<file path="src/rtl/icache_pkg.sv">
// ============================================================================
// Module  : icache_pkg
// Brief   : Shared geometry defaults, derived widths and refill FSM encoding
//           for the instruction-cache refill path.
// Revision: 1.0 - initial release
// ============================================================================
`default_nettype none

package icache_pkg;

    localparam int unsigned C_OFFSET_WIDTH = 2;
    localparam int unsigned C_LINE_WIDTH   = 6;

    function automatic int unsigned tag_width_of(input int unsigned off_w, input int unsigned line_w);
        return 30 - off_w - line_w;
    endfunction

    function automatic int unsigned block_size_of(input int unsigned off_w);
        return 1 << off_w;
    endfunction

    typedef enum logic [2:0] {
        ST_IDLE   = 3'd0,
        ST_REQ    = 3'd1,
        ST_WAIT   = 3'd2,
        ST_COMMIT = 3'd3,
        ST_DRAIN  = 3'd4
    } state_t;

endpackage

`default_nettype wire

</file>
<file path="src/rtl/icache_refill_ctrl.sv">
// ============================================================================
// Module  : icache_refill_ctrl
// Brief   : Fetches a missing I-cache block word-by-word over a valid/ready
//           memory port and writes it into the cache array in one fill cycle.
// Revision: 1.0 - initial release
// ============================================================================
`default_nettype none

module icache_refill_ctrl
    import icache_pkg::*;
#(
    parameter int unsigned OFFSET_WIDTH = C_OFFSET_WIDTH,
    parameter int unsigned LINE_WIDTH   = C_LINE_WIDTH,
    localparam int unsigned TAG_WIDTH   = tag_width_of(OFFSET_WIDTH, LINE_WIDTH),
    localparam int unsigned BLOCK_SIZE  = block_size_of(OFFSET_WIDTH)
) (
    input  logic                     clock,
    input  logic                     reset,
    input  logic                     miss_valid,
    input  logic [31:0]              miss_address,
    output logic                     miss_ready,
    input  logic                     abort,
    output logic                     mem_req_valid,
    output logic [31:0]              mem_req_addr,
    input  logic                     mem_req_ready,
    input  logic                     mem_resp_valid,
    input  logic [31:0]              mem_resp_data,
    output logic                     write_in,
    output logic [LINE_WIDTH-1:0]    write_line_index,
    output logic [32*BLOCK_SIZE-1:0] write_block,
    output logic [TAG_WIDTH-1:0]     write_tag,
    output logic                     busy
);

    localparam int unsigned C_BLK_ADDR_W = 30 - OFFSET_WIDTH;

    state_t                   r_state;
    logic [OFFSET_WIDTH-1:0]  r_cnt;
    logic [C_BLK_ADDR_W-1:0]  r_block_addr;
    logic [31:0]              r_buf [BLOCK_SIZE];
    logic                     r_write_in;
    logic [32*BLOCK_SIZE-1:0] r_write_block;
    logic [TAG_WIDTH-1:0]     r_write_tag;
    logic [LINE_WIDTH-1:0]    r_write_index;

    logic [OFFSET_WIDTH-1:0]  w_cnt_next;
    logic                     w_unused;

    // Counter wraps inside the block, so the request address never carries into index/tag.
    assign w_cnt_next = r_cnt + OFFSET_WIDTH'(1);
    assign w_unused   = &{1'b0, miss_address[OFFSET_WIDTH+1:0]};

    assign miss_ready       = (r_state == ST_IDLE);
    assign busy             = (r_state != ST_IDLE);
    assign mem_req_valid    = (r_state == ST_REQ);
    assign mem_req_addr     = (r_state == ST_REQ) ? {r_block_addr, r_cnt, 2'b00} : 32'd0;
    assign write_in         = r_write_in;
    assign write_block      = r_write_block;
    assign write_tag        = r_write_tag;
    assign write_line_index = r_write_index;

    always_ff @(posedge clock) begin
        if (reset) begin
            r_state       <= ST_IDLE;
            r_cnt         <= '0;
            r_block_addr  <= '0;
            r_write_in    <= 1'b0;
            r_write_block <= '0;
            r_write_tag   <= '0;
            r_write_index <= '0;
        end else begin
            r_write_in <= 1'b0;
            unique case (r_state)
                ST_IDLE: begin
                    if (miss_valid) begin
                        r_block_addr <= miss_address[31:OFFSET_WIDTH+2];
                        r_cnt        <= '0;
                        r_state      <= ST_REQ;
                    end
                end
                ST_REQ: begin
                    // An accepted request must still have its response drained.
                    if (mem_req_ready) begin
                        r_state <= abort ? ST_DRAIN : ST_WAIT;
                    end else if (abort) begin
                        r_state <= ST_IDLE;
                    end
                end
                ST_WAIT: begin
                    if (abort) begin
                        r_state <= mem_resp_valid ? ST_IDLE : ST_DRAIN;
                    end else if (mem_resp_valid) begin
                        r_buf[r_cnt] <= mem_resp_data;
                        if (&r_cnt) begin
                            r_state       <= ST_COMMIT;
                            r_write_in    <= 1'b1;
                            r_write_tag   <= r_block_addr[C_BLK_ADDR_W-1:LINE_WIDTH];
                            r_write_index <= r_block_addr[LINE_WIDTH-1:0];
                            for (int j = 0; j < BLOCK_SIZE; j++) begin
                                r_write_block[32*j +: 32] <= (j == BLOCK_SIZE-1) ? mem_resp_data : r_buf[j];
                            end
                        end else begin
                            r_cnt   <= w_cnt_next;
                            r_state <= ST_REQ;
                        end
                    end
                end
                ST_COMMIT: begin
                    r_state <= ST_IDLE;
                end
                ST_DRAIN: begin
                    if (mem_resp_valid) begin
                        r_state <= ST_IDLE;
                    end
                end
                default: begin
                    r_state <= ST_IDLE;
                end
            endcase
        end
    end

endmodule

`default_nettype wire

</file>
<file path="config.mk">
export PLATFORM = asap7
export DESIGN_NAME = icache_refill_ctrl
export DESIGN_NICKNAME = d
export VERILOG_FILES = /design/src/rtl/icache_pkg.sv /design/src/rtl/icache_refill_ctrl.sv
export SDC_FILE = /design/constraint.sdc
export NUM_CORES = 1
export LEC_CHECK = 0
export BUFFER_PORTS_ARGS = -buffer_cell BUFx2_ASAP7_75t_R
export CAP_MARGIN = 20
export CELL_PAD_IN_SITES_DETAIL_PLACEMENT = 1
export CELL_PAD_IN_SITES_GLOBAL_PLACEMENT = 1
export CORE_AREA = 2 2 21.9 22.1
export CORNER = WC
export DETAILED_ROUTE_END_ITERATION = 12
export DIE_AREA = 0 0 23.9 24.1
export GPL_ROUTABILITY_DRIVEN = 0
export PLACE_DENSITY_LB_ADDON = 0.25
export SETUP_SLACK_MARGIN = 30.0
export SYNTH_ARGS = -nofsm -noshare
export SYNTH_HDL_FRONTEND = slang
export SYNTH_SLANG_ARGS = --single-unit
</file>
<file path="constraint.sdc">
# times in ps, capacitances in fF
create_clock -name clock -period 651 [get_ports clock]
set_input_delay 65.1 -clock clock [delete_from_list [all_inputs] [get_ports clock]]
set_output_delay 65.1 -clock clock [all_outputs]
set_load 5 [all_outputs]
</file>
Word level (Yosys, flattened, before mapping)
Memories as Yosys holds them, arrays and structs flattened. A register that Yosys moved wholly into a read port is not among the register bits. Cells that the tools add are included.

Flip-flop bits (word level): 190. Latch bits: 0. RAM bits: 128. Memory bits (read-only): 0. Bits of input ports: 70. Output and inout bits: 192. Logic and storage cells: 53. Memories kept: 1.

Memory list: r_buf (depth 4, width 32, read ports 3, clocked after Yosys merged registers in 3, wr ports 1, line icache_refill_ctrl.sv:40) `logic [31:0] r_buf [BLOCK_SIZE];`.

Add/sub/neg operators: 1. $mul: 0. Div/mod/pow operators: 0. $lt $le $gt $ge: 0. Equality and inequality tests: 10. Shift-type cells: 0. Muxes and demuxes: 22. Bitwise gates (word level): 3. Reductions and logical operators: 9.

Operators with widths (number): $mux W32 (1); $mux W3 (8); $pmux W3 S4 (1); $mux W2 (5); $ne A2 B2 Y1 const B (5); $reduce_and A5 Y1 (2); $mux W1 (6); $pmux W2 S2 (1); $reduce_and A2 Y1 (2); $reduce_and A4 Y1 (1); $reduce_or A4 Y1 (1); $eq A3 B1 Y1 const B (1); $eq A3 B2 Y1 const B (1); $eq A3 B3 Y1 const B (1); $logic_not A3 Y1 (1); $ne A3 B2 Y1 const B (1); $ne A3 B3 Y1 const B (1); $not A1 Y1 (3); $reduce_bool A3 Y1 (1); $add A2 B1 Y2 const B (1); $reduce_bool A2 Y1 (1).

Longest topological paths before layout
Gate-level depths: netlist (run 1).

Depth after elaboration: 5. Mapped depth: 8. Depth with buffers taken out: 4.

Least setup slack after synthesis (run 1)
No wires, ideal clock.

Path kind: register to register. From: register r_cnt[0]. To: register r_write_block[59] (netlist: write_block[59]), read port of r_buf. Library setup time: 27.6 ps. Data arrival time: 381.0 ps. Data required time: 623.4 ps. Path slack: 242.5 ps. Stages on the path, launching flop included: 8. Path buffers: 3. Period minus slack after synthesis: 408.5 ps. Cell sequence: DFFHQNx1 NOR2x1 AND5x2 BUFx3 BUFx3 AO21x1 OA211x2 BUFx2.

Cells in the longest elaborated chain, start to end: 1.

Ends and longest elaborated chain: start: declaration (line icache_refill_ctrl.sv:38) `logic [OFFSET_WIDTH-1:0] r_cnt;`; start signal: assignment (line icache_refill_ctrl.sv:103) `r_cnt <= w_cnt_next;`; $reduce_and A5 Y1 (no source line); end: declaration (line icache_refill_ctrl.sv:42) `logic [32*BLOCK_SIZE-1:0] r_write_block;`.

No other way between the ends. A chain may end at the register's enable or synchronous reset.

Worst setup path in the final report (run 1)
From: register r_state[2]. To: output mem_req_addr[7].

Cells in the longest elaborated chain, start to end: 2.

Ends and longest elaborated chain: start: declaration (line icache_refill_ctrl.sv:37) `state_t r_state;`; start signal: assignment (line icache_refill_ctrl.sv:84) `r_state <= abort ? ST_DRAIN : ST_WAIT;`; start signal: assignment (line icache_refill_ctrl.sv:91) `r_state <= mem_resp_valid ? ST_IDLE : ST_DRAIN;`; $eq A3 B1 Y1 (line icache_refill_ctrl.sv:56) `assign mem_req_addr = (r_state == ST_REQ) ? {r_block_addr, r_cnt, 2'b00} : 32'd0;`; $mux W32 (line icache_refill_ctrl.sv:56); end: declaration (line icache_refill_ctrl.sv:24) `output logic [31:0] mem_req_addr,`.

No other way between the ends.

==> results.md, run 1 <==
- Status: finished clean
- Final WL: between 4000 and 5000 µm
- Cell Chain, Critical Path: NAND2x1, OR2x4, BUFx6f, NOR2x1, BUFx2
- Syn_area_per_cell: between 0.1 and 0.15 µm²
- Worst skew pair latency: roughly 140 ps
- Share of layout cells above drive strength 1: a little over two fifths
- Post-Layout Cell Count: between 1.5k and 2k
- Number of synthesized register bits: around 290
- H-tree depth: 2
- Starting density of the core: between 40 and 50%
- # IOs: about 260
- Worst hold endpoint: r_state[1]$_SDFFE_PP0P_
- Sequential-to-total area share from yosys stat: ~45%
- Detailed Routing Iterations Pass 1: 4
- Hold/Removal Path Class: input pin to flop
- CTS tree: done
- Hold Crit Start: abort
- Final setup vio count: 0
- Vias in the first global route: 12.0k
- Startpoint class of the critical path: flop
- Adder-cell share of the synthesized area: 0%
- Die ar.: between 500 and 600 µm²
- Nets: ~1.7k
- Clk sinks: ~290
- Largest family of logic cells by synthesized area: compound AO/OA/AOI/OAI gates
- CTS Buf Count: 37
- # rows: between 70 and 80
- 1st-iter DRT viols: between 300 and 400
- Unrepaired setup endpoints after global routing: no
- Clk pin slew, worst setup/hold paths: 22 ps
- Critical path required time: about 590 ps
- Simple-Gate Fraction of Synth Area: a little under a tenth
- Total Routing Usage GR: about 9.8%
- DR vias: roughly 13k
- Netlist cell types: 26
- Seq. cell area: roughly 83 µm²
- FMAX: about 1.7 GHz
- Compound-Gate Fraction of Synth Area: between 20% and 30%
- Leakage: around 2800 nW
- Port Buffers: 255
- # diodes: 0
- R2R Path End: write_block[99]$_SDFFE_PP0P_
- CTS max path bufs: 3
- Maximum vdd drop: between 0.001 and 0.0015 V
- Fin Setup TNS: 0 ps
- XOR/XNOR Fraction of Synth Area: 0%
- Routed Antenna Nets: 0
- CP peak stage delay: 125 ps
- Final worst-path cycle share: approximately nine tenths
- Postcts setup bufs: 0
- Die Ht: between 20 and 25 µm
- Crit path DAT: around 520 ps
- Final WS setup: roughly 64 ps
- Flop2flop setup slack: 107 ps
- Pre-CTS setup slack: about 110 ps
- Final Slew Violations: 0
- Worst-path fanout max: 18
- Core Region: 391 µm²
- Critical Path End Type: output port
- Setup CP Type: flop to output port
- DIE WIDTH: 23.9 µm
- Critical Path Start: r_state[2]$_SDFFE_PP0P_
- Final worst path period need: ~600 ps
- Skew final: about 10 ps
- WHS: approximately 8.4 ps
- Post-Syn Instances: 1,515
- First-pass GRT wire length: ~7100 µm
- Hold path depth: 4
- # Max-Cap Violations: 0
- Gr ovfl total: 0
- Hpwl dp: between 3000 and 4000 µm
- DRC errors left: 0
- CP max stage cell: DFFHQNx2
- Largest net degree at the start of global routing: 102
- Multi-input logic area: about 62 µm²
- Reg2Reg Depth: 5
- Slew Limit Headroom: between 10% and 20%
- Fill cells: around 2.7k
- Yosys warns: 1
- Cell count after placement: between 1.5k and 2k
- CTS root buffer: BUFx4
- Layout area overhead: 7.91%
- PwrDens: approximately 4400 nW/µm²
- Worst-margin pin slew: roughly 260 ps
- Drt via density: ~7.3
- Final Hold Fails: 0
- Worst r2r src: r_state[1]$_SDFFE_PP0P_
- Syn Std Cell Area: approximately 180 µm²
- DR WL/cell: between 2 and 3 µm
-- metal layers --
metal	vias up	track usage, %	wire length, µm
M1	4904	-	-
M2	7139	21.8	1860
M3	773	19.1	2230
M4	181	4.35	591
M5	0	2.65	183
M6	0	0	0
M7	-	0	0
-- layout by cell type, fill, tap and decap left out, drive strengths merged --
cell type  instances
AND4               3
OR5                1
TIELO              2
DFFHQN           286
AO21             220
OA21              36
NOR2              33
OA211            186
AND3              69
INV              293
AOI21              1
OR3               35
AO31               2
NAND2              8
OR2               30
AND5               4
BUF              410
AND2               5
OAI21              2
-- cell families after synthesis --
family,count (synthesis)
AOI/OAI and AO/OA,447
other,1
DFF,286
and+or+nand+nor,188
buffers and inverters,593
-- critical path: cells and delay by family, from the launching register on --
family | cells | cell delay [ps]
buffers and inverters | 2 | 104
DFF | 1 | 125
and+or+nand+nor | 3 | 138
-- worst max-delay path by stage --
stage,end,slack [ps],cells past startpoint
finish,mem_req_addr[7],64,5
global route,mem_req_addr[17],37,5
CTS,mem_req_addr[17],54,5
detailed placement,write_block[76]$_SDFFE_PP0P_,109,5
global placement,write_block[76]$_SDFFE_PP0P_,114,5
floorplan,write_block[59]$_SDFFE_PP0P_,242,7
-- synthesized netlist by cell type, drive strengths merged --
master | instances | share of area (%)
AND2 | 5 | 0.24
AND3 | 69 | 3.3
AND4 | 3 | 0.17
AND5 | 4 | 0.35
AO21 | 220 | 10
AO31 | 2 | 0.25
AOI21 | 1 | 0.064
BUF | 301 | 14
DFFHQN | 286 | 45
INV | 292 | 7.0
NAND2 | 8 | 0.44
NOR2 | 33 | 1.6
OA21 | 36 | 2.0
OA211 | 186 | 12
OAI21 | 2 | 0.13
OR2 | 30 | 1.4
OR3 | 35 | 1.7
OR5 | 1 | 0.072
TIELO | 1 | 0.024
-- sequential cells by signal, indices dropped and copies added (netlist names) --
name and count:
r_block_addr 28, r_buf 96, r_cnt 2, r_state 3
write_block 128, write_in 1, write_line_index 6, write_tag 22
-- layout make-up --
cell class              count  share of cell area (%)
well taps                 146                    2.15
inverters                 292                    6.49
clock inverters             1                  0.0515
clock buffers              63                    4.51
flip-flops and latches    286                    42.2
multi-input cells         635                    31.5
tie cells                   2                  0.0442
repair buffers            347                    13.1
-- metrics by stage --
| stage | cell area (µm²) | total power [mW] | utilization, % |
|---|---|---|---|
| global placement | 184 | 0.536 | 47.0 |
| global route | 198 | 0.895 | 50.7 |
| CTS | 198 | 0.875 | 50.6 |
| finish | 198 | 0.872 | 50.7 |
| detailed placement | 184 | 0.537 | 47.0 |
| floorplan | 184 | 0.525 | - |
-- timing repair --
action,4_1_cts,5_1_grt
setup endpoints to repair,4,3
resized for setup,1,2
hold buffers,66,6
endpoints found under the hold margin,137,6
-- power by group --
part / switching [mW] / total (mW) / internal, mW
clock network: 0.147 / 0.342 / 0.195
registers: 0.00749 / 0.440 / 0.432
logic: 0.0517 / 0.0891 / 0.0355
(Power assumes the default switching activity.)
==> inputs of run 2 (changes only) <==
- MAX_ROUTING_LAYER: unset -> M5
==> results.md, run 2 (same netlist as run 1, synthesis figures left out) <==
- Status: finished clean
- CTS Buf Count: 36 (-2.7%)
- 1st-iter DRT viols: 366 (+8.0%)
- Pre-CTS setup slack: 90.0 ps (-19.0 ps)
- Flop pwr share: 51.4% (+0.9 points)
- Final WL: 4870 µm (about the same)
- Startpoint class of the critical path: flop
- Vias in the first global route: 11.8k (-1.3%)
- Logic gate share of total power: 10.5% (+0.3 points)
- DR WL/cell: 2.73 µm (-0.57%)
- Final Hold Fails: 0 (unchanged)
- Fin Setup TNS: 0 ps (unchanged)
- CTS tree: done
- Final worst path period need: 590 ps (+2.82 ps)
- Crit path DAT: 525 ps (+3 ps)
- Share of layout cells above drive strength 1: 42.1% (+0.32 points)
- Leakage: 2850 nW (+0.18%)
- Die ar.: 576 µm² (unchanged)
- Layout Cell Area excl Fill: 198 µm² (+0.17%)
- Critical path required time: 586 ps (about the same)
- Cell count after placement: 1,636 (unchanged)
- Hpwl dp: 3180 µm (-0.80%)
- CTS max path bufs: 3 (unchanged)
- Routed Antenna Nets: 0 (unchanged)
- First-pass GRT wire length: 7030 µm (-0.92%)
- Critical Path Start: r_state[1]$_SDFFE_PP0P_
- Largest register FFs: 128 (unchanged)
- CP max stage cell: DFFHQNx2
- Post-Layout Cell Count: 1,781 (+0.51%)
- H-tree depth: 2 (unchanged)
- Critical Path End: mem_req_addr[13]
- CP peak stage delay: 127 ps (+2 ps)
- Worst-path fanout max: 18 (unchanged)
- Largest net degree at the start of global routing: 138 (+35%)
- DIE WIDTH: 23.9 µm (unchanged)
- # diodes: 0 (unchanged)
- Clk sinks: 286 (unchanged)
- PwrDens: 4320 nW/µm² (-1.8%)
- Nets: 1,681 (+0.60%)
- Gr ovfl total: 0 (unchanged)
- DRC errors left: 0 (unchanged)
- # IOs: 262 (unchanged)
- Clk pin slew, worst setup/hold paths: 22 ps (about the same)
- Maximum vdd drop: 0.00123 V (-5.4%)
- Total Routing Usage GR: 12.6% (+2.8 points)
- Dpl cell area: 184 µm² (about the same)
- # Max-Cap Violations: 0 (unchanged)
- Final WS setup: 61.3 ps (-2.82 ps)
- Drt via density: 7.29 (-0.59%)
- WHS: 9.67 ps (+1.31 ps)
- Layout area overhead: 8.09%
- R2R Path End: r_buf[2][2]$_DFFE_PP_
- Cell Chain, Critical Path: NAND2x1, OR2x4, BUFx6f, NOR2x1, BUFx2
- DR vias: 13.0k (-0.085%)
- Unrepaired setup endpoints after global routing: no
- Final worst-path cycle share: 90.6% (+0.43 points)
- Starting density of the core: 47.0% (unchanged)
- Internal power: 0.652 mW (-1.6%)
- Skew final: 11.9 ps (+1.44 ps)
- # rows: 73 (unchanged)
- Commonest non-fill, non-tap cell in the layout: BUFx2
- Power share of the clock group: 38.1% (-1.1 points)
- Core Region: 391 µm² (unchanged)
- NetSw: 0.203 mW (-1.8%)
- Fill cells: 2,714 (-0.99%)
- Detailed Routing Iterations Pass 1: 4 (unchanged)
- Die Ht: 24.1 µm (unchanged)
- Switching share of power: 23.6% (-0.045 points)
- Reg2Reg Depth: 4 (-1)
- FMAX: 1.70 GHz (-0.48%)
- Flop2flop setup slack: 71 ps (-36 ps)
- Final Slew Violations: 0 (unchanged)
- Critical Path End Type: output port
- Worst skew pair latency: 144 ps (+2 ps)
- Worst r2r src: r_cnt[1]$_SDFFE_PP0P_
- Port Buffers: 255 (unchanged)
- Worst-margin pin slew: 277 ps (+15.1 ps)
- CTS root buffer: BUFx4
- Commonest cells after routing, fill and taps aside: BUFx2, INVx1, DFFHQNx1
- Setup CP Type: flop to output port
- Final setup vio count: 0 (unchanged)
- Slew Limit Headroom: 13.5% (-4.7 points)
- Hold/Removal Path Class: input pin to flop
## run 2: cell types whose count changed in the layout (fill, tap and decap cells not counted), sizes merged
cell / change
INV: +1
BUF: +8
## run 2: per-layer routing
| metal | GRT usage [%] | vias up | wire length [µm] |
|---|---|---|---|
| M1 | - | 4923 | - |
| M5 | 2.39 | 0 | 178 |
| M7 | - | - | 0 |
| M6 | - | 0 | 0 |
| M2 | 21.8 | 7134 | 1870 |
| M3 | 19.0 | 756 | 2250 |
| M4 | 4.14 | 173 | 566 |
## run 2: how the worst min path moves through the flow
stage                                          to                  start  cells past startpoint  slack, ps
after detailed placement    r_buf[1][9]$_DFFE_PP_  r_buf[1][9]$_DFFE_PP_                      2         97
final                     r_state[0]$_SDFFE_PP0P_          mem_req_ready                      5         10
after CTS                 r_state[0]$_SDFFE_PP0P_          mem_req_ready                      5          1
after global placement      r_buf[0][3]$_DFFE_PP_  r_buf[0][3]$_DFFE_PP_                      2         96
after floorplan             r_cnt[0]$_SDFFE_PP0P_                  reset                      1         56
after global routing      r_state[0]$_SDFFE_PP0P_          mem_req_ready                      5        0.2
## run 2: area by class of cell
type,count,area [µm²],area share (%)
clock buffer,60,8.35,4.21
clock inverter,2,0.146,0.0735
inverter,292,12.9,6.48
multi-input combinational,635,62.5,31.5
sequential,286,83.5,42.1
tap,146,4.26,2.15
tie,2,0.0875,0.0441
timing repair buffer,358,26.7,13.5
## run 2: critical path: cells and delay by family, from the launching register on
kind                   cells  cell delay (ps)
and+or+nand+nor            3              135
DFF                        1              127
buffers and inverters      2              105
## run 2: power groups by stage
stage	registers [mW]	logic (mW)	clock network, mW
finish	0.440	0.0901	0.327
global route	0.441	0.0948	0.344
CTS	0.440	0.0893	0.330
detailed placement	0.454	0.0832	0
global placement	0.454	0.0825	0
floorplan	0.452	0.0727	0
## run 2: repair_timing
item                                    CTS  global route
resized for setup                         1             2
endpoints found under the setup margin   18            18
hold buffers                             67            12
hold endpoints to repair                148            17
setup buffers                             0             4
## run 2: per-stage QoR
step / total power [mW] / utilization [%]
after global placement: 0.537 / 47.0
after floorplan: 0.525 / -
after CTS: 0.860 / 50.5
final: 0.857 / 50.8
after detailed placement: 0.537 / 47.0
after global routing: 0.880 / 50.8
==> inputs of run 3 (changes only) <==
- CORE_AREA: 2 2 21.9 22.1 -> 2 2 23.3 23.5
- DIE_AREA: 0 0 23.9 24.1 -> 0 0 25.3 25.5
==> results.md, run 3 (same netlist as run 1, synthesis figures left out) <==
- Drt via density: 7.30 (about the same)
- Critical path's top delay family: simple AND/OR/NAND/NOR gates
- Final worst path period need: 592 ps (+2.26 ps)
- Worst path bufs/invs: 2 (unchanged)
- Slew Limit Headroom: 22.7% (+9.2 points)
- DR vias: 12.4k (-4.4%)
- Hpwl dp: 3260 µm (+2.5%)
- Status: finished clean
- CTS root buffer: BUFx8
- Die ar.: 645 µm² (+12%)
- FMAX: 1.69 GHz (-0.38%)
- # Max-Cap Violations: 0 (unchanged)
- Final worst-path cycle share: 90.9% (+0.35 points)
- CTS Buf Count: 18 (-50%)
- Critical path depth in cells: 5 (unchanged)
- Pre-CTS setup slack: 125 ps (+35.2 ps)
- Final WS setup: 59.0 ps (-2.26 ps)
- Share of layout cells above drive strength 1: 38.7% (-3.5 points)
- Maximum vdd drop: 0.00299 V (+140%)
- Flop2flop setup slack: 123 ps (+52 ps)
- Final Hold Fails: 0 (unchanged)
- 1st-iter DRT viols: 254 (-31%)
- Postcts setup bufs: 0 (unchanged)
- Total Routing Usage GR: 11.2% (-1.5 points)
- CP peak stage delay: 128 ps (about the same)
- DRC errors left: 0 (unchanged)
- Critical path required time: 586 ps (about the same)
- Clk sinks: 286 (unchanged)
- Reg2Reg Depth: 5 (+1)
- PwrDens: 4350 nW/µm² (+0.64%)
- Worst-path fanout max: 16 (-2)
- Nets: 1,602 (-4.7%)
- DIE WIDTH: 25.3 µm (+5.9%)
- # rows: 79 (+8.2%)
- Die Ht: 25.5 µm (+5.8%)
- Final WL: 4840 µm (-0.66%)
- Gr ovfl total: 0 (unchanged)
- Port Buffers: 255 (unchanged)
- Cell Chain, Critical Path: NAND2x1, OR2x4, BUFx5, NOR2x1, BUFx2
- Startpoint class of the critical path: flop
- Fin Setup TNS: 0 ps (unchanged)
- Worst-margin pin slew: 247 ps (-29.5 ps)
- Hold/Removal Path Class: input pin to flop
- Worst hold endpoint: write_block[106]$_SDFFE_PP0P_
- Hold Crit Start: mem_resp_data[10]
- Crit path DAT: 527 ps (+2 ps)
- Core Region: 453 µm² (+16%)
- Final Slew Violations: 0 (unchanged)
- Clk pin slew, worst setup/hold paths: 26 ps (+4 ps)
- # diodes: 0 (unchanged)
- Detailed Routing Iterations Pass 1: 4 (unchanged)
- Unrepaired setup endpoints after global routing: no
- # IOs: 262 (unchanged)
- Setup CP Type: flop to output port
- Hold path depth: 2 (-3)
- Final core occ: 42.6% (-8.2 points)
- Vias in the first global route: 11.3k (-4.4%)
- Final setup vio count: 0 (unchanged)
- CTS max path bufs: 3 (unchanged)
- Routed Antenna Nets: 0 (unchanged)
- CTS tree: done
- Worst r2r src: r_state[1]$_SDFFE_PP0P_
- H-tree depth: 1 (-1)
- CP max stage cell: DFFHQNx1
- Critical Path End Type: output port
- Layout area overhead: 5.05%
- Starting density of the core: 40.5% (-6.4 points)
- Leakage: 2780 nW (-2.3%)
- Commonest non-fill, non-tap cell in the layout: INVx1
- Commonest cells after routing, fill and taps aside: INVx1, BUFx2, DFFHQNx1
- DR WL/cell: 2.84 µm (+4.0%)
- First-pass GRT wire length: 6950 µm (-1.1%)
- Largest net degree at the start of global routing: 102 (-26%)
- R2R Path End: r_buf[1][16]$_DFFE_PP_
- Worst skew pair latency: 124 ps (-19 ps)
- Skew final: 11.9 ps (+0.0682 ps)
- Largest register FFs: 128 (unchanged)
[run 3: worst max-delay path by stage]
stage	startpoint	to
after floorplan	r_cnt[0]$_SDFFE_PP0P_	write_block[59]$_SDFFE_PP0P_
after global placement	r_state[1]$_SDFFE_PP0P_	r_buf[1][17]$_DFFE_PP_
after detailed placement	r_state[1]$_SDFFE_PP0P_	r_buf[1][16]$_DFFE_PP_
after CTS	r_state[2]$_SDFFE_PP0P_	mem_req_addr[6]
after global routing	r_state[1]$_SDFFE_PP0P_	mem_req_addr[8]
final	r_state[1]$_SDFFE_PP0P_	mem_req_addr[6]
[run 3: routing by layer]
| metal | global-route usage (%) | vias to the layer above | wire length (µm) |
|---|---|---|---|
| M7 | - | - | 0 |
| M6 | - | 0 | 0 |
| M5 | 1.80 | 0 | 161 |
| M4 | 3.39 | 149 | 488 |
| M3 | 17.0 | 637 | 2220 |
| M2 | 19.6 | 6878 | 1960 |
| M1 | - | 4753 | - |
[run 3: timing repair]
action                                  CTS  global route
hold buffers                             16             5
resized for setup                         1             1
endpoints found under the setup margin   16             6
endpoints found under the hold margin    24             5
[run 3: worst reg2reg max path, stage delays in order (launching register included)]
cell	delay, ps
DFFHQNx1	131
NOR2x1	65
AND5x1	60
NAND2x1	111
BUFx3	92
AO21x1	43
[run 3: stage by stage]
stage	cell area, µm²	hold slack (ps)	cells	total power, mW
final	193	5.34	1702	0.838
after global routing	193	0.768	1702	0.860
after CTS	192	0.578	1697	0.843
after detailed placement	184	96.8	1649	0.538
after global placement	184	96.5	1649	0.537
after floorplan	184	56.4	1516	0.525
[run 3: area by class of cell]
cell class                 instances  area (µm²)
multi-input combinational        635        62.5
tap                              158        4.61
inverter                         292        12.9
clock inverter                     4       0.365
fill                            2872         260
timing repair buffer             297        22.2
tie                                2      0.0875
clock buffer                      28        6.71
sequential                       286        83.4
[run 3: power by group]
part	switching (mW)	leakage, nW	total [mW]	internal (mW)
registers	0.00751	734	0.441	0.432
logic	0.0501	1900	0.0844	0.0324
clock network	0.146	147	0.313	0.168
total	0.203	2780	0.838	0.632
